===== config.mk =====
export PLATFORM = ihp-sg13g2
export DESIGN_NAME = shift_add_multiplier
export DESIGN_NICKNAME = d
export VERILOG_FILES = /design/src/rtl/shift_add_multiplier.sv
export SDC_FILE = /design/constraint.sdc
export NUM_CORES = 1
export LEC_CHECK = 0
export ABC_AREA = 0
export BUFFER_PORTS_ARGS = -buffer_cell sg13g2_buf_2
export CORE_MARGIN = 25
export CORE_UTILIZATION = 32
export CTS_CLUSTER_DIAMETER = 80
export CTS_CLUSTER_SIZE = 5
export DETAILED_ROUTE_END_ITERATION = 10
export PLACE_DENSITY_LB_ADDON = 0.12
export SLEW_MARGIN = 20
export SYNTH_ARGS = -nofsm -noshare
export SYNTH_HDL_FRONTEND = slang
export SYNTH_SLANG_ARGS = --single-unit

===== constraint.sdc =====
create_clock -name clk -period 4.15 [get_ports clk]
set_input_delay 0.415 -clock clk [delete_from_list [all_inputs] [get_ports clk]]
set_output_delay 0.415 -clock clk [all_outputs]
set_load 0.01 [all_outputs]

===== src/rtl/shift_add_multiplier.sv =====
// Multi-cycle 16x16 shift-add multiplier for MULT/MULTU. It issues one 16-bit
// add with carry-out per cycle and produces a 32-bit product for HI/LO.
//
// state | meaning
// IDLE  | waiting for start
// RUN   | 16 add/shift iterations
// FIN   | apply sign, write product
// DONE  | one-cycle done pulse; start may chain straight into RUN
module shift_add_multiplier (
  input  logic        clk,
  input  logic        rst,
  input  logic        start,
  input  logic        signed_op,
  input  logic [15:0] a,
  input  logic [15:0] b,
  output logic        busy,
  output logic        done,
  output logic [31:0] product
);

  typedef enum logic [1:0] {
    IDLE = 2'd0,
    RUN  = 2'd1,
    FIN  = 2'd2,
    DONE = 2'd3
  } state_t;

  state_t      state, state_nxt;
  logic [4:0]  count;
  logic [16:0] hi;
  logic [15:0] lo;
  logic [15:0] mcand;
  logic        neg;

  logic [16:0] sum;
  logic [16:0] acc;
  logic [31:0] mag_prod;
  logic [15:0] a_mag;
  logic [15:0] b_mag;
  logic        capture;

  // Magnitude of 0x8000 wraps back to 0x8000, which is the correct unsigned value.
  assign a_mag    = (signed_op && a[15]) ? (~a + 16'd1) : a;
  assign b_mag    = (signed_op && b[15]) ? (~b + 16'd1) : b;
  assign sum      = {1'b0, hi[15:0]} + {1'b0, mcand};
  assign acc      = lo[0] ? sum : hi;
  assign mag_prod = {hi[15:0], lo};
  assign capture  = start && ((state == IDLE) || (state == DONE));

  assign busy = (state == RUN) || (state == FIN);
  assign done = (state == DONE);

  always_ff @(posedge clk or posedge rst) begin
    if (rst) begin
      state <= IDLE;
    end else begin
      state <= state_nxt;
    end
  end

  always_comb begin
    state_nxt = state;
    case (state)
      IDLE:    if (start) state_nxt = RUN;
      RUN:     if (count == 5'd15) state_nxt = FIN;
      FIN:     state_nxt = DONE;
      DONE:    state_nxt = start ? RUN : IDLE;
      default: state_nxt = IDLE;
    endcase
  end

  always_ff @(posedge clk or posedge rst) begin
    if (rst) begin
      count   <= 5'd0;
      hi      <= 17'd0;
      lo      <= 16'd0;
      mcand   <= 16'd0;
      neg     <= 1'b0;
      product <= 32'd0;
    end else begin
      if (capture) begin
        mcand <= a_mag;
        lo    <= b_mag;
        hi    <= 17'd0;
        neg   <= signed_op && (a[15] ^ b[15]);
        count <= 5'd0;
      end else if (state == RUN) begin
        // Shift {acc, lo} right by one; the carry lands in hi[15] after the shift.
        hi    <= {1'b0, acc[16:1]};
        lo    <= {acc[0], lo[15:1]};
        count <= (count == 5'd15) ? 5'd0 : count + 5'd1;
      end else if (state == FIN) begin
        product <= neg ? (~mag_prod + 32'd1) : mag_prod;
      end
    end
  end

endmodule


==> results.ini, run 1 <==
[outcome]
outcome=finished, violations left
violations=max-fanout violations

[critical_path]
max_stage_delay_ps=280
crit_top_cell=nor4_2
critPathMaxFanout=8
path_cells=or4_1 > nor4_2 > nand4_1 > nor4_2 > nand4_1 > or3_1 > nor4_2 > nand2b_2 > o21ai_1 > xor2_1 > o21ai_1
r2r_start=lo[0]$_DFFE_PP0P_
rr_endpoint=product[29]$_DFFE_PP0P_
worst_r2r_path_depth=11
end_kind=flop
worstPathRequired_ps=4320
crit_path_top_delay_cell=nand4_1
criticalPathCategory=reg -> reg
crit_path_start_kind=flop
worstPathArrival_ps=2480
reg2reg_slack_ps=1840

[finish]
fin_area_sq_mm=0.0113
area_delta_synth_final_pct=14.6
drive_gt1_share_pct=12.0
fin_nets=794
fillers=1985
antenna_cells=0

[place]
dpl_cell_area_sq_mm=0.0105
io_buffer_count=69
routabilityCongestion=0.521
hpwl_um=16400

[power_and_ir_drop]
leakagePower_nw=1240
power.switching_mw=1.25
clkPwrFrac_pct=21.0
p_sw_share_pct=30.4
intPower_mw=2.86
max-vdd-ir-drop_v=0.00552
combPwrFrac_pct=31.5
seq_power_share_pct=47.5
p_per_area_mw_per_mm2=363

[hold_path]
worstHoldStart=product[7]$_DFFE_PP0P_
min_to=product[7]$_DFFE_PP0P_
min_path_cells=2
holdCritPathClass=reg -> reg

[detailed_routing]
routed-wl-metal3_um=11100
first_pass_iters=4
vias_per_cell=6.04
wl_metal2_um=8930
ant_nets=0
wl_metal4_um=170
totalWireLength_um=20200
top_layer=Metal5
num_vias=4613
drt_iter0_drc=131
routedWlPerCell_um=26.5
drc_errors=0

[floorplanning]
die_x_um=226
die_area_sq_mm=0.0509
die_h_um=226
core_area_sq_mm=0.0304
rows=46
nWellTaps=0
num_io_pins=70
start_util_pct=32.5

[cts]
cts_root_buf=buf_8
numCtsBuffers=17
cts_tree=done
htree_num_levels=4
cts_sinks=88
clk_path_buf_depth=2
cts_resized=0
cts_hold_buf=0
clk_latency_ps=300
cts_setup_buffers=0
clk_pin_slew_ps=30

[sta]
drv_slew=0
setup_violations=0
tightest_slew_ps=343
slew_headroom_pct=86.3
fin_crit_ps=2310
drv_fanout=1
rsz0062_at_grt=false
period_share_pct=55.6
tns_ps=0
fin_skew_ps=14.9
max_freq_mhz=433
hold_viol_final=0

[global_routing]
grt_pass1_vias=4911
grt_pass1_wl_um=31300
grt_usage_pct=5.37
overflow=0
antenna_found_initial=0
grt_max_degree=17

[synth]
netlist_area_sq_mm=0.00987
syn_nets=702
synth_area_per_cell_sq_um=14.8
synth_seq_cells=88
synth_cell_types=30
yosysSeqAreaShare_pct=43.7
syn_inst=666
synth-main-ff-cell=dfrbpq_1
yosysWarnings=1

[flow_run]
cap_viol_max_count=0

through the flow:
stage / util, % / setup slack [ps] / hold slack [ps] / total power [mW] / instances
detailed placement: 34.6 / 1840 / 277 / 3.28 / 739
global placement: 34.6 / 1870 / 274 / 3.26 / 739
CTS: 37.2 / 1820 / 285 / 4.16 / 764
floorplan: - / 2010 / 269 / 2.85 / 666
finish: 37.2 / 1840 / 279 / 4.11 / 764
global route: 37.2 / 1640 / 288 / 4.38 / 764
cells in the final DEF, fill, tap and decap left out, types with 3 or more instances in the layout:
| master | instances |
|---|---|
| mux2_1 | 9 |
| nor2b_1 | 4 |
| nand3_1 | 26 |
| xnor2_1 | 45 |
| a221oi_1 | 6 |
| or2_1 | 9 |
| and3_1 | 6 |
| or4_1 | 3 |
| nor4_2 | 3 |
| nor4_1 | 5 |
| or3_1 | 4 |
| dfrbpq_1 | 88 |
| nand2_1 | 107 |
| buf_2 | 70 |
| nor2_1 | 44 |
| xor2_1 | 38 |
| nand3b_1 | 9 |
| a22oi_1 | 6 |
| and2_1 | 9 |
| inv_1 | 31 |
| buf_1 | 54 |
| o21ai_1 | 113 |
| nand4_1 | 7 |
| a21o_1 | 6 |
| nor3_1 | 15 |
| buf_16 | 16 |
| nand2b_1 | 8 |
| a21oi_1 | 19 |
kinds of logic (layout without fill, tap and decap cells):
kind of cell | count (synthesis) | after routing | share of synthesized area [%]
xor gates and xnor gates | 83 | 83 | 12.2
and+or+nand+nor | 262 | 262 | 22.9
DFF | 88 | 88 | 43.7
buffers and inverters | 74 | 172 | 5.09
muxes | 9 | 9 | 1.65
AOI/OAI and AO/OA | 150 | 150 | 14.4
worst max path at each step:
stage	endpoint	from	slack (ps)
detailed placement	product[29]$_DFFE_PP0P_	lo[0]$_DFFE_PP0P_	1840
finish	product[29]$_DFFE_PP0P_	lo[0]$_DFFE_PP0P_	1840
global route	product[31]$_DFFE_PP0P_	lo[0]$_DFFE_PP0P_	1640
CTS	product[29]$_DFFE_PP0P_	lo[0]$_DFFE_PP0P_	1820
floorplan	count[0]$_DFFE_PP0P_	rst	2010
global placement	product[29]$_DFFE_PP0P_	lo[0]$_DFFE_PP0P_	1870
sequential cells by signal (all words and copies together) (netlist names):
name	flops
neg	1
state	2
mcand	16
lo	16
hi	16
product	32
count	5
layout make-up:
class                   count  area [sq um]  area share (%)
repair buffers            124          1030            9.08
clock buffers              17           749            6.62
flip-flops and latches     88          4310            38.1
multi-input cells         504          5050            44.7
inverters                  23           125            1.11
clock inverters             8          43.5           0.385
power by group through the flow:
stage	Sequential, mW	Combinational (mW)	Clock (mW)
2_1_floorplan	1.86	0.995	0
3_3_place_gp	1.96	1.29	0
3_5_place_dp	1.97	1.31	0
4_1_cts	1.96	1.31	0.881
5_1_grt	2.00	1.47	0.913
6_report	1.95	1.29	0.861
critical path, delay by kind of cell, from the launching register on:
family	cells	cell delay (ps)
flip-flops	1	240
AO/OA/AOI/OAI	2	170
XOR/XNOR	1	130
AND/OR/NAND/NOR	8	1630
Yosys cell counts (5+ instances only):
library cell | count | share of area, %
buf_1 | 50 | 3.7
inv_1 | 23 | 1.3
o21ai_1 | 113 | 10
a22oi_1 | 6 | 0.66
nor3_1 | 15 | 1.4
a221oi_1 | 6 | 0.88
nand3b_1 | 9 | 1.2
or2_1 | 9 | 0.83
xor2_1 | 38 | 5.6
a21o_1 | 6 | 0.77
nor2_1 | 44 | 3.2
nand4_1 | 7 | 0.77
and2_1 | 9 | 0.83
xnor2_1 | 45 | 6.6
nor4_1 | 5 | 0.55
dfrbpq_1 | 88 | 44
nand2b_1 | 8 | 0.74
nand3_1 | 26 | 2.4
and3_1 | 6 | 0.77
mux2_1 | 9 | 1.7
a21oi_1 | 19 | 1.7
nand2_1 | 107 | 7.9
routing by layer:
metal   GRT usage (%)  up-vias
Metal3           10.6       24
Metal5              0        -
Metal2           10.8     2084
Metal1              -     2503
Metal4              0        2
Power figures use the tool's default switching activity.
==> run 2: changes to the inputs <==
==> constraint.sdc (replaced) <==
create_clock -name clk -period 1.9 [get_ports clk]
set_input_delay 0.19 -clock clk [delete_from_list [all_inputs] [get_ports clk]]
set_output_delay 0.19 -clock clk [all_outputs]
set_load 0.01 [all_outputs]
==> run 2 against run 1 <==
Against the previous run: the run ends with max-fanout violations, negative setup slack unresolved; combinational power is 150% higher; global-route usage is 0.27 points higher; first-iteration DRC count is 59% higher.
==> results.ini, run 2 (synthesized netlist as in run 1, its figures left out) <==
[floorplanning]
core_area_sq_mm=0.0304
die_h_um=226
start_util_pct=32.5
die_x_um=226
die_area_sq_mm=0.0509
num_io_pins=70
nWellTaps=0
rows=46

[place]
hpwl_um=17000
routabilityCongestion=0.504
place_inst=788
io_buffer_count=69
dp_slack_ps=-43.0

[detailed_routing]
totalWireLength_um=21100
routedWlPerCell_um=25.7
drt_iter0_drc=208
vias_per_cell=5.87
wl_metal2_um=10100
wl_metal4_um=301
top_layer=Metal4
first_pass_iters=4
drc_errors=0
routed-wl-metal3_um=10600
num_vias=4817
ant_nets=0

[finish]
fin_nets=850
fillers=1979
mostFrequentLayoutCells=o21ai_1, buf_1, nand2_1, dfrbpq_1, buf_2
area_delta_synth_final_pct=19.2
drive_gt1_share_pct=12.6
final_common_cell=o21ai_1
antenna_cells=0
regMostFlops=product
fin_cells=820
largest_register_ff_count=32

[critical_path]
worstPathRequired_ps=2090
crit_path_start_kind=flop
end_kind=flop
worstPathArrival_ps=2100
criticalPathCategory=reg -> reg
critPathMaxFanout=3

[flow_run]
cap_viol_max_count=0

[sta]
setup_violations=2
fin_crit_ps=1910
tns_ps=-15.0
period_share_pct=101
hold_viol_final=0
slew_headroom_pct=83.1
rsz0062_at_grt=true
drv_slew=0
max_freq_mhz=523
fin_ws_ps=-12.8
tightest_slew_ps=424
fin_skew_ps=18.2
drv_fanout=1

[global_routing]
grt_max_degree=17
overflow=0
grt_pass1_vias=5055
grt_pass1_wl_um=32700
antenna_found_initial=0
grt_usage_pct=5.63

[cts]
cts_hold_buf=0
clk_latency_ps=310
clk_pin_slew_ps=30
numCtsBuffers=17
cts_sinks=88
cts_tree=done
cts_root_buf=buf_8
htree_num_levels=4
clk_path_buf_depth=2

[power_and_ir_drop]
max-vdd-ir-drop_v=0.0130
p_total_mw=9.18
leakagePower_nw=1220
p_per_area_mw_per_mm2=780

[outcome]
outcome=finished, violations left
violations=max-fanout violations, negative setup slack

[hold_path]
holdCritPathClass=in -> reg

-- run 2: cell types whose count changed in the layout (fill, tap and decap cells not counted), moves of 2 or more --
| cell | before | now |
|---|---|---|
| dfrbpq_2 | 0 | 2 |
| buf_2 | 70 | 73 |
| dfrbpq_1 | 88 | 86 |
| buf_1 | 54 | 107 |
-- run 2: timing repair --
action,4_1_cts,5_1_grt
setup buffers,4,3
pin swaps,1,12
endpoints found under the setup margin,3,11
gates resized for setup,0,7
-- run 2: cell type report --
| cell class | instances | area, sq um | share of cell area [%] |
|---|---|---|---|
| inverters | 23 | 127 | 1.08 |
| flip-flops and latches | 88 | 4310 | 36.7 |
| repair buffers | 180 | 1440 | 12.2 |
| multi-input cells | 504 | 5090 | 43.2 |
| clock inverters | 8 | 43.5 | 0.370 |
| clock buffers | 17 | 749 | 6.37 |
-- run 2: through the flow --
step | hold slack [ps] | utilization, % | area (sq um)
after detailed placement | 275 | 35.8 | 10900
after CTS | 94.0 | 38.5 | 11700
after global placement | 273 | 35.8 | 10900
after floorplan | 269 | - | 9870
final | 102 | 38.7 | 11800
after global routing | 51.4 | 38.7 | 11800
-- run 2: worst max-delay path, cell delays in order (launching register included) --
cell	delay, ps
dfrbpq_1	170
or4_1	230
nor4_2	120
nand4_1	170
nor4_2	160
nand4_1	200
or3_1	200
nor4_2	170
nand2b_2	80
o21ai_1	110
xor2_1	130
o21ai_1	60
-- run 2: path summary, 6_finish.rpt --
path / start / endpoint / slack [ps] / cells after the start
min in group asynchronous: rst / product[0]$_DFFE_PP0P_ / 150 / 2
max in group asynchronous: rst / hi[2]$_DFFE_PP0P_ / 1130 / 4
worst min-delay path: b[15] / lo[15]$_DFFE_PP0P_ / 100 / 3
worst max register to register: lo[0]$_DFFE_PP0P_ / product[29]$_DFFE_PP0P_ / -10 / 11
worst max-delay path: lo[0]$_DFFE_PP0P_ / product[29]$_DFFE_PP0P_ / -10 / 11
worst min register to register: product[15]$_DFFE_PP0P_ / product[15]$_DFFE_PP0P_ / 280 / 2
-- run 2: metal layers --
layer	track usage [%]	vias to the layer above
Metal4	0	0
Metal2	12.5	2154
Metal1	-	2609
Metal3	10.2	54
Metal5	0	-
-- run 2: where the power goes --
group,internal (mW),switching [mW]
clock network,1.27,0.609
logic,1.40,1.80
registers,3.72,0.378
total,6.39,2.79
